==> src/rtl/interval_timer_ctrl.sv <==
// ============================================================================
// interval_timer_ctrl : drives an external limit counter (start/en/limit) and
// turns its done flag into one-shot or periodic ticks.   Rev 1.0
// ============================================================================
`default_nettype none

module interval_timer_ctrl #(
   parameter int CNT_W  = 8,
   parameter int PRE_W  = 4,
   parameter int TCNT_W = 16
) (
   input  logic              clk,
   input  logic              rst,
   input  logic              go,
   input  logic              stop,
   input  logic              periodic,
   input  logic [CNT_W-1:0]  period,
   input  logic [PRE_W-1:0]  prescale,
   input  logic              cnt_done,
   output logic              cnt_start,
   output logic              cnt_en,
   output logic [CNT_W-1:0]  cnt_limit,
   output logic              tick,
   output logic              busy,
   output logic              err,
   output logic [TCNT_W-1:0] tick_count
);

   typedef enum logic [1:0] {
      S_IDLE = 2'd0,
      S_LOAD = 2'd1,
      S_RUN  = 2'd2
   } state_t;

   state_t              state_q, state_d;
   logic [CNT_W-1:0]    limit_q, limit_d;
   logic [PRE_W-1:0]    pre_q, pre_d;
   logic [PRE_W-1:0]    pre_cnt_q, pre_cnt_d;
   logic                periodic_q, periodic_d;
   logic                tick_q, tick_d;
   logic                err_q, err_d;
   logic                busy_q, busy_d;
   logic [TCNT_W-1:0]   tick_count_q, tick_count_d;

   always_comb begin
      state_d      = state_q;
      limit_d      = limit_q;
      pre_d        = pre_q;
      pre_cnt_d    = pre_cnt_q;
      periodic_d   = periodic_q;
      tick_d       = 1'b0;
      err_d        = 1'b0;
      tick_count_d = tick_count_q;

      case (state_q)
         S_IDLE: begin
            pre_cnt_d = '0;
            // stop has priority over go, and also suppresses the period==0 error
            if (go && !stop) begin
               if (period == '0) begin
                  err_d = 1'b1;
               end else begin
                  limit_d      = period;
                  pre_d        = prescale;
                  periodic_d   = periodic;
                  tick_count_d = '0;
                  state_d      = S_LOAD;
               end
            end
         end
         S_LOAD: begin
            pre_cnt_d = '0;
            state_d   = stop ? S_IDLE : S_RUN;
         end
         S_RUN: begin
            pre_cnt_d = (pre_cnt_q == pre_q) ? '0 : pre_cnt_q + PRE_W'(1);
            if (stop) begin
               state_d = S_IDLE;
            end else if (cnt_done) begin
               tick_d = 1'b1;
               if (!(&tick_count_q)) begin
                  tick_count_d = tick_count_q + TCNT_W'(1);
               end
               state_d = periodic_q ? S_LOAD : S_IDLE;
            end
         end
         default: begin
            state_d = S_IDLE;
         end
      endcase

      busy_d = (state_d != S_IDLE);
   end

   always_ff @(posedge clk) begin
      if (rst) begin
         state_q      <= S_IDLE;
         limit_q      <= '0;
         pre_q        <= '0;
         pre_cnt_q    <= '0;
         periodic_q   <= 1'b0;
         tick_q       <= 1'b0;
         err_q        <= 1'b0;
         busy_q       <= 1'b0;
         tick_count_q <= '0;
      end else begin
         state_q      <= state_d;
         limit_q      <= limit_d;
         pre_q        <= pre_d;
         pre_cnt_q    <= pre_cnt_d;
         periodic_q   <= periodic_d;
         tick_q       <= tick_d;
         err_q        <= err_d;
         busy_q       <= busy_d;
         tick_count_q <= tick_count_d;
      end
   end

   // Enable is masked by done so the counter never steps past its limit.
   assign cnt_start  = (state_q == S_LOAD);
   assign cnt_en     = (state_q == S_RUN) && (pre_cnt_q == pre_q) && !cnt_done;
   assign cnt_limit  = limit_q;
   assign tick       = tick_q;
   assign busy       = busy_q;
   assign err        = err_q;
   assign tick_count = tick_count_q;

endmodule

`default_nettype wire
==> config.mk <==
export PLATFORM = asap7
export DESIGN_NAME = interval_timer_ctrl
export DESIGN_NICKNAME = d
export VERILOG_FILES = /design/src/rtl/interval_timer_ctrl.sv
export SDC_FILE = /design/constraint.sdc
export NUM_CORES = 1
export LEC_CHECK = 0
export BUFFER_PORTS_ARGS = -buffer_cell BUFx2_ASAP7_75t_R
export CELL_PAD_IN_SITES_DETAIL_PLACEMENT = 1
export CELL_PAD_IN_SITES_GLOBAL_PLACEMENT = 2
export CORE_MARGIN = 1
export CORE_UTILIZATION = 37
export CORNER = TC
export DETAILED_ROUTE_END_ITERATION = 10
export PLACE_DENSITY_LB_ADDON = 0.25
export SYNTH_ARGS = -nofsm -noshare
export SYNTH_HDL_FRONTEND = slang
export SYNTH_SLANG_ARGS = --single-unit
==> constraint.sdc <==
# times in ps, capacitances in fF
create_clock -name clk -period 560 [get_ports clk]
set_clock_uncertainty 5 [all_clocks]
set_input_delay 112 -clock clk [delete_from_list [all_inputs] [get_ports clk]]
set_output_delay 112 -clock clk [all_outputs]
set_load 2 [all_outputs]
==> asap7_excerpts/config.mk <==
# Some lines of asap7/config.mk
# The design's config.mk overrides what is set with ?=.
export DONT_USE_CELLS          = *x1p*_ASAP7* *xp*_ASAP7*
export DONT_USE_CELLS          += SDF* ICG*
export IO_PLACER_H             ?= M4
export IO_PLACER_V             ?= M5
export PLACE_DENSITY ?= 0.60
export MIN_ROUTING_LAYER       ?= M2
export MIN_CLK_ROUTING_LAYER   ?= M4
export MAX_ROUTING_LAYER       ?= M7
==> asap7_excerpts/tech.lef <==
# Some lines of asap7/lef/asap7_tech_1x_201209.lef
LAYER M1
  TYPE ROUTING ;
  DIRECTION VERTICAL ;
  PITCH 0.036 ;
  WIDTH 0.018 ;
END M1
LAYER M2
  TYPE ROUTING ;
  DIRECTION HORIZONTAL ;
  WIDTH 0.018 ;
  PITCH 0.045 0.036 ;
END M2
LAYER M3
  TYPE ROUTING ;
  DIRECTION VERTICAL ;
  PITCH 0.036 ;
  WIDTH 0.018 ;
END M3
LAYER M4
  TYPE ROUTING ;
  DIRECTION HORIZONTAL ;
  PITCH 0.048 ;
  WIDTH 0.024 ;
END M4
LAYER M5
  TYPE ROUTING ;
  DIRECTION VERTICAL ;
  PITCH 0.048 ;
  WIDTH 0.024 ;
END M5
LAYER M6
  TYPE ROUTING ;
  DIRECTION HORIZONTAL ;
  PITCH 0.064 ;
  WIDTH 0.032 ;
END M6
LAYER M7
  TYPE ROUTING ;
  DIRECTION VERTICAL ;
  PITCH 0.064 ;
  WIDTH 0.032 ;
  TYPE ROUTING ;
  DIRECTION VERTICAL ;
END M7
# Some lines of asap7/lef/asap7sc7p5t_28_R_1x_220121a.lef
SITE asap7sc7p5t
  CLASS CORE ;
  SIZE 0.054 BY 0.270 ;
END asap7sc7p5t
==> asap7_excerpts/setRC.tcl <==
# Some lines of asap7/setRC.tcl
# kohm/um and fF/um, for estimates until the routed wires are extracted.
set_layer_rc -layer M2 -resistance 4.62311E-02 -capacitance 1.84542E-01
set_layer_rc -layer M3 -resistance 3.63251E-02 -capacitance 1.53955E-01
set_layer_rc -layer M4 -resistance 2.03083E-02 -capacitance 1.89434E-01
set_layer_rc -layer M5 -resistance 1.93005E-02 -capacitance 1.71593E-01
set_layer_rc -layer M6 -resistance 1.18619E-02 -capacitance 1.76146E-01
set_layer_rc -layer M7 -resistance 1.25311E-02 -capacitance 1.47030E-01
set_wire_rc -signal -resistance 3.23151E-02 -capacitance 1.73323E-01
set_wire_rc -clock -resistance 5.13971E-02 -capacitance 1.44549E-01
==> asap7_excerpts/cells.lib <==
/* Excerpt of the cell library that the flow read, with its values unchanged. It holds, for a
   selection of cell families, the type with the most instances after synthesis of the first run.
   Some cells of the worst setup path after synthesis of the first run are included. Some of that
   path's arcs have their delay table, with only the index points near the path's slews and loads.
   Of an arc's conditions, only those that set its delay on the path are kept. Units and nominal
   conditions, the same in each file, are given once. Other cells, attributes and tables are
   omitted. */
/* asap7/lib/NLDM/asap7sc7p5t_AO_RVT_TT_nldm_211120.lib.gz */
library (asap7sc7p5t_AO_RVT_TT_nldm_211120) {
  delay_model : table_lookup;
  capacitive_load_unit (1,ff);
  leakage_power_unit : "1pW";
  time_unit : "1ps";
  voltage_unit : "1V";
  nom_temperature : 25;
  nom_voltage : 0.7;
  operating_conditions (PVT_0P7V_25C) {
    process : 1;
    temperature : 25;
    voltage : 0.7;
  }
  lu_table_template (delay_template_7x7_x1) {
    variable_1 : input_net_transition;
    variable_2 : total_output_net_capacitance;
  }
  cell (AO21x1_ASAP7_75t_R) {
    area : 0.08748;
    leakage_power () {
      value : 121.333;
    }
    pin (Y) {
      direction : output;
      function : "(A1 * A2) + (B)";
      max_capacitance : 46.08;
    }
    pin (A1) {
      direction : input;
      capacitance : 0.556025;
    }
    pin (A2) {
      direction : input;
      capacitance : 0.57002;
    }
    pin (B) {
      direction : input;
      capacitance : 0.570737;
    }
  }
  cell (AOI21x1_ASAP7_75t_R) {
    area : 0.11664;
    pin (Y) {
      direction : output;
      function : "(!A1 * !B) + (!A2 * !B)";
      max_capacitance : 23.04;
      timing () {
        related_pin : "B";
        timing_sense : negative_unate;
        timing_type : combinational;
        when : "(A1 * !A2)";
        cell_rise (delay_template_7x7_x1) {
          index_1 ("10, 20, 40");
          index_2 ("0.36, 0.72");
          values ( \
            "10.3047, 11.7541", \
            "13.0771, 14.8806", \
            "16.8376, 19.17" \
          );
        }
      }
    }
    pin (A1) {
      direction : input;
      capacitance : 1.11252;
    }
    pin (A2) {
      direction : input;
      capacitance : 0.963289;
    }
    pin (B) {
      direction : input;
      capacitance : 1.13437;
    }
  }
}
/* asap7/lib/NLDM/asap7sc7p5t_INVBUF_RVT_TT_nldm_220122.lib.gz */
library (asap7sc7p5t_INVBUF_RVT_TT_nldm_211120) {
  lu_table_template (delay_template_7x7_x1) {
    variable_1 : input_net_transition;
    variable_2 : total_output_net_capacitance;
  }
  cell (BUFx2_ASAP7_75t_R) {
    area : 0.0729;
    pin (Y) {
      direction : output;
      function : "A";
      max_capacitance : 92.16;
      timing () {
        related_pin : "A";
        timing_sense : positive_unate;
        timing_type : combinational;
        cell_rise (delay_template_7x7_x1) {
          index_1 ("10, 20");
          index_2 ("5.76, 11.52, 23.04");
          values ( \
            "28.3809, 39.8884, 62.7182", \
            "31.5351, 43.0399, 65.9169" \
          );
        }
      }
    }
    pin (A) {
      direction : input;
      capacitance : 0.534279;
    }
  }
  cell (INVx1_ASAP7_75t_R) {
    area : 0.04374;
    leakage_power () {
      value : 51.1588;
    }
    pin (Y) {
      direction : output;
      function : "!A";
      max_capacitance : 46.08;
      timing () {
        related_pin : "A";
        timing_sense : negative_unate;
        timing_type : combinational;
        cell_fall (delay_template_7x7_x1) {
          index_1 ("20, 40");
          index_2 ("0.72, 1.44, 2.88");
          values ( \
            "10.1061, 13.3743, 18.4017", \
            "13.269, 17.8226, 24.5832" \
          );
        }
      }
    }
    pin (A) {
      direction : input;
      capacitance : 0.619928;
    }
  }
}
/* asap7/lib/NLDM/asap7sc7p5t_OA_RVT_TT_nldm_211120.lib.gz */
library (asap7sc7p5t_OA_RVT_TT_nldm_211120) {
  cell (OA211x2_ASAP7_75t_R) {
    area : 0.11664;
    leakage_power () {
      value : 158.446;
    }
    pin (Y) {
      direction : output;
      function : "(A1 * B * C) + (A2 * B * C)";
      max_capacitance : 92.16;
    }
    pin (A1) {
      direction : input;
      capacitance : 0.488092;
    }
    pin (A2) {
      direction : input;
      capacitance : 0.516908;
    }
    pin (B) {
      direction : input;
      capacitance : 0.393812;
    }
    pin (C) {
      direction : input;
      capacitance : 0.404454;
    }
  }
}
/* asap7/lib/NLDM/asap7sc7p5t_SEQ_RVT_TT_nldm_220123.lib */
library (asap7sc7p5t_SEQ_RVT_TT_nldm_220123) {
  cell (DFFHQNx1_ASAP7_75t_R) {
    area : 0.2916;
    leakage_power () {
      value : 229.737;
    }
    pin (QN) {
      direction : output;
      function : "IQN";
      max_capacitance : 46.08;
    }
    pin (CLK) {
      direction : input;
      capacitance : 0.474736;
    }
    pin (D) {
      direction : input;
      capacitance : 0.558822;
    }
    ff (IQN,IQNN) {
      clocked_on : "CLK";
      next_state : "!D";
    }
  }
}
/* asap7/lib/NLDM/asap7sc7p5t_SIMPLE_RVT_TT_nldm_211120.lib.gz */
library (asap7sc7p5t_SIMPLE_RVT_TT_nldm_211120) {
  lu_table_template (delay_template_7x7_x1) {
    variable_1 : input_net_transition;
    variable_2 : total_output_net_capacitance;
  }
  cell (AND2x2_ASAP7_75t_R) {
    area : 0.08748;
    pin (Y) {
      direction : output;
      function : "(A * B)";
      max_capacitance : 92.16;
      timing () {
        related_pin : "B";
        timing_sense : positive_unate;
        timing_type : combinational;
        cell_rise (delay_template_7x7_x1) {
          index_1 ("10, 20, 40");
          index_2 ("1.44, 2.88, 5.76, 11.52");
          values ( \
            "21.042, 24.6474, 30.9179, 42.684", \
            "24.0901, 27.6689, 33.958, 45.7099", \
            "29.1856, 32.8519, 39.2134, 50.9233" \
          );
        }
      }
    }
    pin (A) {
      direction : input;
      capacitance : 0.483326;
    }
    pin (B) {
      direction : input;
      capacitance : 0.526322;
    }
  }
  cell (NAND2x1_ASAP7_75t_R) {
    area : 0.08748;
    pin (Y) {
      direction : output;
      function : "(!A) + (!B)";
      max_capacitance : 46.08;
      timing () {
        related_pin : "B";
        timing_sense : negative_unate;
        timing_type : combinational;
        cell_rise (delay_template_7x7_x1) {
          index_1 ("20, 40, 80");
          index_2 ("0.72, 1.44, 2.88");
          values ( \
            "13.3084, 16.7799, 22.6515", \
            "17.7759, 22.5123, 29.8862", \
            "24.1527, 30.6965, 40.686" \
          );
        }
      }
    }
    pin (A) {
      direction : input;
      capacitance : 0.990183;
    }
    pin (B) {
      direction : input;
      capacitance : 0.990331;
    }
  }
  cell (OR4x1_ASAP7_75t_R) {
    area : 0.10206;
    pin (Y) {
      direction : output;
      function : "(A) + (B) + (C) + (D)";
      max_capacitance : 46.08;
      timing () {
        related_pin : "D";
        timing_sense : positive_unate;
        timing_type : combinational;
        cell_fall (delay_template_7x7_x1) {
          index_1 ("5, 10");
          index_2 ("0.72, 1.44");
          values ( \
            "36.674, 40.7448", \
            "37.6846, 41.7428" \
          );
        }
      }
    }
    pin (A) {
      direction : input;
      capacitance : 0.596175;
    }
    pin (B) {
      direction : input;
      capacitance : 0.551855;
    }
    pin (C) {
      direction : input;
      capacitance : 0.547777;
    }
    pin (D) {
      direction : input;
      capacitance : 0.567232;
    }
  }
}
* The excerpt's cells in the synthesized netlist of the first run *
instances and area
  library cell                   count  area of all instances (um^2)
  DFFHQNx1                       38     11.081
  INVx1                          38     1.662
  OA211x2                        20     2.333
  AO21x1                         15     1.312
  NAND2x1                        10     0.875
  BUFx2                          8      0.583
  OR4x1                          6      0.612
  AND2x2                         5      0.437
  AOI21x1                        2      0.233
  types not in the excerpt (16)  68     7.363
  all cells                      210    26.492

* Cell delays on the worst setup path before layout of the first run *
No wires, ideal clock.

launch
  kind = input to register
  input arrival = 112.0 ps

arcs
  library cell  arc   edges       input transition (ps)  fanout  load (fF)  arc delay (ps)
  OR4x1         D->Y  fall->fall  0.0                    1       0.51       34.4
  OR5x1         E->Y  fall->fall  12.5                   2       0.98       48.6
  BUFx2         A->Y  fall->fall  18.1                   10      6.17       32.0
  NAND2x1       B->Y  fall->rise  25.0                   2       1.11       16.5
  BUFx2         A->Y  rise->rise  19.8                   10      7.55       35.0
  AND2x2        B->Y  rise->rise  36.7                   10      4.89       36.4
  INVx1         A->Y  rise->fall  26.9                   2       2.45       18.8
  AOI21x1       B->Y  fall->rise  22.1                   1       0.56       14.5

end of the path
  data arrival time = 348.4 ps
  required time = 534.0 ps
  slack = 185.6 ps

==> results of run 1 <==
==> layout by cell type (no fill, tap or decap), drive strengths merged, types with 2 or more instances in the layout <==
cell type / Yosys / layout
OA21: 6 / 6
OR4: 6 / 6
OA211: 20 / 20
AND3: 7 / 7
OR5: 4 / 4
INV: 38 / 38
NAND2: 10 / 10
OR3: 13 / 13
NOR2: 7 / 7
AO21: 15 / 15
AOI21: 2 / 2
XNOR2: 5 / 5
AND4: 2 / 2
OAI21: 12 / 12
DFFHQN: 38 / 38
XOR2: 2 / 2
OR2: 5 / 5
BUF: 9 / 54
AND2: 6 / 6
==> sequential cells by signal, indices dropped and copies added (netlist names) <==
| name | count |
|---|---|
| tick_count | 16 |
| cnt_limit | 8 |
| pre_cnt_q | 4 |
| pre_q | 4 |
| state_q | 2 |
| busy | 1 |
| err | 1 |
| periodic_q | 1 |
| tick | 1 |
==> through the flow <==
step                power (W)  setup slack [ps]  hold WS, ps  std cells
floorplan            0.000103               186         49.6        210
global placement     0.000108               112         52.8        310
detailed placement   0.000108               109         53.3        310
CTS                  0.000142               170         52.3        317
global route         0.000145               159         55.0        317
finish               0.000141               168         51.4        317
==> worst min-delay path by stage <==
stage / from / end / slack, ps / cells past startpoint
floorplan: tick_count[11] / tick_count[11] / 50 / 1
global placement: tick_count[9] / tick_count[9] / 53 / 1
detailed placement: tick_count[11] / tick_count[11] / 53 / 1
CTS: tick_count[14] / tick_count[14] / 52 / 1
global route: tick_count[11] / tick_count[11] / 55 / 1
finish: tick_count[14] / tick_count[14] / 51 / 1
==> critical path, stage by stage <==
cell and delay [ps]:
BUFx2 17, OR4x1 39, OR5x1 79, AO32x1 56, OAI21x1 60, OR3x1 36, AND3x1 26
==> routing by layer <==
metal / vias to the layer above / global-route usage, % / share of wire, %
M1: 800 / - / -
M2: 1003 / 14.1 / 43
M3: 74 / 11.3 / 45
M4: 30 / 2.28 / 6.4
M5: 0 / 2.52 / 4.7
M6: 0 / 0 / 0
M7: - / 0 / 0
==> where the power goes <==
group | switching, W | leakage, nW | internal [W]
clock network | 0.0000241 | 0.477 | 0.0000126
logic | 0.0000101 | 19.6 | 0.00000990
registers | 0.00000137 | 8.40 | 0.0000826
==> synthesized netlist by cell type <==
library cell / instances / area (um^2)
AND2x2: 5 / 0.437
AND2x4: 1 / 0.146
AND3x1: 7 / 0.612
AND4x1: 2 / 0.204
AO21x1: 15 / 1.31
AO32x1: 1 / 0.117
AOI211x1: 1 / 0.175
AOI21x1: 2 / 0.233
BUFx2: 8 / 0.583
BUFx6f: 1 / 0.146
DFFHQNx1: 38 / 11.1
INVx1: 38 / 1.66
NAND2x1: 10 / 0.875
NOR2x1: 7 / 0.612
NOR3x1: 1 / 0.160
OA211x2: 20 / 2.33
OA21x2: 6 / 0.612
OAI21x1: 12 / 1.40
OR2x2: 5 / 0.437
OR3x1: 13 / 1.14
OR4x1: 6 / 0.612
OR5x1: 3 / 0.350
OR5x2: 1 / 0.131
XNOR2x2: 5 / 0.802
XOR2x2: 2 / 0.321
==> cell families after synthesis <==
kind of cell	count (synthesis)	share of synthesized area, %
and+or+nand+nor	61	21.6
xor gates and xnor gates	7	4.24
AOI/OAI and AO/OA	57	23.3
DFF	38	41.8
buffers and inverters	47	9.03
==> layout make-up <==
type,count,area [um^2]
timing repair buffer,47,3.44
multi-input combinational,125,13.0
tap,62,1.81
fill,488,39.0
sequential,38,11.1
clock buffer,7,0.510
inverter,38,1.66
==> flow_summary.ini, run 1 <==
[routing]
wl_m3_um = 239
dr.pass1.iters = 3
drc = 0
routed_wirelength_um = 529
wl_m4_um = 34
vias = 1907
drt.antenna.violating_nets = 0
vias_per_cell = 6.02
m2Wirelength_um = 230
drt_iter0_markers = 54
wl_per_cell_um = 1.67

[place]
placed_area_um2 = 31.0
gp_congestion = 0.550
portBuffers = 46
hpwl_um = 411

[global_routing]
grt_pass1_vias = 1871
grt_pass1_wl_um = 874
grt_usage_pct = 6.17
grt_start_max_net_pins = 20
overflow = 0

[timing]
layout_min_cycle_time_ps = 392
worst_slew_pin_slew_ps = 116
max_clock_freq_mhz = 2550
setup_tns_ps = 0
fin_crit_sh_pct = 70.0
setup_viol = 0
hold_violations = 0
slew_headroom_pct = 63.8
rsz0062_at_grt = false
drv_slew = 0

[critical_path]
critical_path_class = in -> reg
cp-end-kind = register
crit_start = period[1]
regToRegEndpoint = tick_count[10]
cp_data_arrival_time_ps = 427
crit_path_end = tick_count[10]
startpoint_type = primary input
crit_required_ps = 595
cp_max_fo = 15
rrSetupSlack_ps = 183
r2r_cells = 6
r2r_start = tick_count[0]

[synthesis]
avgSynthCellArea_um2 = 0.126
synth_nets = 228
synth_cell_types = 25
synth_warnings = 1
ys_seq_area_share_pct = 41.8
synth_area_um2 = 26.5
ys_ff_latch = 38
synth_cells = 210

[clocking]
clk_latency_ps = 52
cts_tree = built
clockRootBuffer = BUFx2
clock_path_buffers = 2
clkTransAtPathRegs_ps = 31
h-tree-depth = 2
cts_made_buffers = 5
ctsHoldBuffers = 0
cts_sinks = 38
ctsResizeCount = 0
post-cts-setup-buffer-count = 0

[worst_hold_path]
hold_class = reg -> reg

[finish]
final_area_um2 = 31.5
syn2layout_area_growth_pct = 19.0
layout-drive-gt1-share_pct = 38.8
num_antenna_cells = 0
final_util_pct = 44.7
finalNetCount = 273

[floorplanning]
die_width_um = 10.5
pin_count = 47
chipHeight_um = 10.5
initial_core_util_pct = 37.6
die_area_um2 = 109
core-area_um2 = 70.5
rows = 31

[flow_run]
drv_cap = 0

[power]
power_density_nw_per_um2 = 4460
power.leakage_nw = 28.5
max-vdd-ir-drop_v = 0.000857

[run_status]
status = finished clean
No activity file was read; power rests on OpenSTA's default activity.
==> run 2: changes to the inputs <==
--- a/config.mk
+++ b/config.mk
@@ -9,7 +9,7 @@
 export CELL_PAD_IN_SITES_DETAIL_PLACEMENT = 1
 export CELL_PAD_IN_SITES_GLOBAL_PLACEMENT = 2
 export CORE_MARGIN = 1
-export CORE_UTILIZATION = 37
+export CORE_UTILIZATION = 34
 export CORNER = TC
 export DETAILED_ROUTE_END_ITERATION = 10
 export PLACE_DENSITY_LB_ADDON = 0.25
==> constraint.sdc (replaced) <==
# times in ps, capacitances in fF
create_clock -name clk -period 367 [get_ports clk]
set_clock_uncertainty 5 [all_clocks]
set_input_delay 73.4 -clock clk [delete_from_list [all_inputs] [get_ports clk]]
set_output_delay 73.4 -clock clk [all_outputs]
set_load 2 [all_outputs]
==> flow_summary.ini, run 2 (synthesized netlist as in run 1, its figures left out) <==
[critical_path]
cp-end-kind = register
critical_path_class = reg -> reg
startpoint_type = register
cp_data_arrival_time_ps = 374
crit_required_ps = 405
cp_max_fo = 9

[timing]
slew_headroom_pct = 76.8
worst_slew_pin_slew_ps = 74.3
fin_crit_sh_pct = 91.5
drv_slew = 0
worst_slack_ps = 31.1
max_clock_freq_mhz = 2980
layout_min_cycle_time_ps = 336
rsz0062_at_grt = false
setup_tns_ps = 0
hold_violations = 0
setup_viol = 0

[clocking]
cts_sinks = 38
clock_path_buffers = 2
ctsHoldBuffers = 0
clk_latency_ps = 55
clockRootBuffer = BUFx2
post-cts-setup-buffer-count = 0
cts_tree = built
ctsResizeCount = 0
h-tree-depth = 2
cts_made_buffers = 5
clkTransAtPathRegs_ps = 37

[power]
power.leakage_nw = 30.2
power_density_nw_per_um2 = 6890
max-vdd-ir-drop_v = 0.00142

[finish]
final_common_cell = BUFx2
layout_common_cells = BUFx2 (51), INVx1 (38), DFFHQNx1 (38)
regArea_um2 = 11.1
multi_input_area_um2 = 13.0
largest_reg_flops = 16
nFillCells = 523
syn2layout_area_growth_pct = 22.6
finalNetCount = 282
num_antenna_cells = 0
layout-drive-gt1-share_pct = 41.1
final_area_um2 = 32.5

[routing]
routed_wirelength_um = 535
m2Wirelength_um = 228
wl_per_cell_um = 1.63
drt.antenna.violating_nets = 0
wl_m3_um = 225
wl_m4_um = 45
dr.pass1.iters = 2
drt_iter0_markers = 33
vias = 1952
vias_per_cell = 5.93
drc = 0

[worst_hold_path]
hold_class = in -> reg

[floorplanning]
die_width_um = 10.8
die_area_um2 = 117
core-area_um2 = 75.6
rows = 32
pin_count = 47
initial_core_util_pct = 35.1
chipHeight_um = 10.8

[place]
dp_slack_ps = 11.2
hpwl_um = 421
portBuffers = 46
gp_congestion = 0.532
placed_area_um2 = 31.9

[flow_run]
drv_cap = 0

[run_status]
status = finished clean

[global_routing]
grt_usage_pct = 5.87
grt_pass1_wl_um = 860
grt_start_max_net_pins = 20
overflow = 0
grt_pass1_vias = 1979
run 2: cell count changes in the layout (fill, tap and decap cells not counted):
cell / change
INVx3: +2
BUFx4f: +1
BUFx2: -2
BUFx3: +9
run 2: per-layer routing:
metal	share of wire, %	up-vias	GRT usage (%)
M5	6.5	0	2.98
M1	-	819	-
M2	43	1011	12.8
M4	8.4	37	2.55
M7	0	-	0
M3	42	85	10.6
M6	0	0	0
run 2: power breakdown:
part | internal, W | leakage, nW | switching [W] | total (W)
logic | 0.0000162 | 21.2 | 0.0000153 | 0.0000316
registers | 0.000126 | 8.40 | 0.00000209 | 0.000128
clock network | 0.0000211 | 0.631 | 0.0000431 | 0.0000642
run 2: worst paths after layout:
kind | startpoint | to | slack, ps | cells after the start
min reg2reg | tick_count[11] | tick_count[11] | 51 | 1
min | stop | state_q[1] | 35 | 3
max | tick_count[4] | tick_count[8] | 31 | 7
max reg2reg | tick_count[4] | tick_count[8] | 31 | 7
run 2: cell type report:
cell class              instances  share of cell area, %
multi-input cells             125                   40.1
well taps                      64                   5.75
inverters                      38                   5.12
flip-flops and latches         38                   34.1
clock inverters                 2                  0.449
clock buffers                   6                   1.48
repair buffers                 56                   13.0
run 2: worst max-delay path, stage by stage (launching register included):
cell	delay, ps
DFFHQNx1	64
OR5x1	57
OR5x2	69
AND2x4	29
OAI21x1	23
BUFx3	34
OR3x1	21
AND3x1	24
run 2: stage by stage:
stage | utilization [%] | power (W) | hold WS, ps | instances
floorplan | - | 0.000157 | 49.6 | 210
global placement | 42.1 | 0.000165 | 53.2 | 321
detailed placement | 42.1 | 0.000165 | 53.5 | 321
CTS | 43.0 | 0.000225 | 33.0 | 329
global route | 43.0 | 0.000230 | 31.4 | 329
finish | 43.0 | 0.000224 | 34.6 | 329
==> run 3: changes to the inputs <==
--- a/config.mk
+++ b/config.mk
@@ -11,6 +11,7 @@
 export CORE_MARGIN = 1
 export CORE_UTILIZATION = 34
 export CORNER = TC
+export CTS_BUF_LIST = BUFx16f_ASAP7_75t_R
 export DETAILED_ROUTE_END_ITERATION = 10
 export PLACE_DENSITY_LB_ADDON = 0.25
 export SYNTH_ARGS = -nofsm -noshare
==> flow_summary.ini, run 3 (synthesized netlist as in run 1, its figures left out) <==
[clocking]
clk_latency_ps = 40
cts_made_buffers = 5
clkTransAtPathRegs_ps = 11
cts_sinks = 38
ctsHoldBuffers = 0
ctsResizeCount = 0
clock_path_buffers = 2
cts_tree = built
clockRootBuffer = BUFx16f
h-tree-depth = 2
post-cts-setup-buffer-count = 0

[worst_hold_path]
worst_hold_path.endpoint = tick_count[11]
hold_class = reg -> reg
min-delay-start = tick_count[11]
holdPathStages = 1

[critical_path]
startpoint_type = register
r2r_cells = 7
cp-end-kind = register
crit_required_ps = 390
regToRegEndpoint = tick_count[8]
rrSetupSlack_ps = 37
cp_max_fo = 9
r2r_start = tick_count[4]
critical_path_class = reg -> reg
cp_data_arrival_time_ps = 353

[routing]
vias = 1976
vias_per_cell = 6.01
dr.pass1.iters = 2
wl_per_cell_um = 1.62
drt.antenna.violating_nets = 0
drc = 0
drt_iter0_markers = 60
routed_wirelength_um = 534

[finish]
final_area_um2 = 33.7
nFillCells = 524
layout-drive-gt1-share_pct = 41.1
syn2layout_area_growth_pct = 27.1
final_util_pct = 44.5
largest_reg_flops = 16
layout_common_cells = BUFx2 (46), INVx1 (38), DFFHQNx1 (38)
multi_input_area_um2 = 13.0
num_antenna_cells = 0
regArea_um2 = 11.1
finalNetCount = 282
final_common_cell = BUFx2

[flow_run]
drv_cap = 0

[floorplanning]
initial_core_util_pct = 35.1
die_width_um = 10.8
pin_count = 47
core-area_um2 = 75.6
die_area_um2 = 117
rows = 32
chipHeight_um = 10.8

[global_routing]
overflow = 0
grt_pass1_vias = 2006
grt_usage_pct = 5.83
grt_pass1_wl_um = 861
grt_start_max_net_pins = 20

[power]
power_density_nw_per_um2 = 9260
max-vdd-ir-drop_v = 0.00334
power.leakage_nw = 32.3

[timing]
max_clock_freq_mhz = 3030
setup_viol = 0
layout_min_cycle_time_ps = 330
slew_headroom_pct = 76.5
setup_tns_ps = 0
rsz0062_at_grt = false
drv_slew = 0
worst_slew_pin_slew_ps = 75.1
fin_crit_sh_pct = 90.0
hold_violations = 0

[place]
gp_congestion = 0.532
placed_area_um2 = 31.9
portBuffers = 46
hpwl_um = 421

[run_status]
status = finished clean
==> run 3: critical path, cell delays in order (launching register included) <==
cell	delay (ps)
DFFHQNx1	57
OR5x1	57
OR5x2	69
AND2x4	28
OAI21x1	22
BUFx3	33
OR3x1	21
AND3x1	24
==> run 3: area by class of cell <==
type                            count  area share, %
Tap cell                           64           5.54
Clock inverter                      3          0.606
Inverter                           38           4.94
Sequential cell                    38           32.9
Clock buffer                        5           4.76
Multi-Input combinational cell    125           38.7
Timing Repair Buffer               56           12.6
==> run 3: power breakdown <==
group	leakage [nW]	switching, W	total, W	internal (W)
registers	8.40	0.00000208	0.000131	0.000129
clock network	2.76	0.0000527	0.000150	0.0000968
logic	21.2	0.0000154	0.0000317	0.0000162
total	32.3	0.0000702	0.000312	0.000242
==> run 3: routing by layer <==
layer / wire, um / global-route usage (%) / part of all wire, % / vias to the layer above
M7: 0 / 0 / 0 / -
M6: 0 / 0 / 0 / 0
M5: 33 / 2.65 / 6.2 / 0
M4: 44 / 2.55 / 8.2 / 36
M3: 227 / 10.7 / 43 / 86
M2: 229 / 12.8 / 43 / 1035
M1: - / - / - / 819
==> run 3: how the worst max path moves through the flow <==
stage | startpoint | end | slack [ps]
after global placement | period[1] | tick_count[8] | 15
after global routing | tick_count[4] | tick_count[8] | 26
final | tick_count[4] | tick_count[8] | 37
after detailed placement | period[1] | tick_count[8] | 11
after floorplan | period[1] | tick_count[15] | 31
after CTS | tick_count[4] | tick_count[8] | 36
==> run 3: metrics by stage <==
step                hold slack, ps  std cells  setup slack, ps  power (W)
floorplan                     49.6        210             31.2   0.000157
global placement              53.2        321             15.3   0.000165
detailed placement            53.5        321             11.2   0.000165
CTS                           53.7        329             35.7   0.000313
global route                  55.6        329             25.6   0.000318
finish                        53.2        329             36.8   0.000312
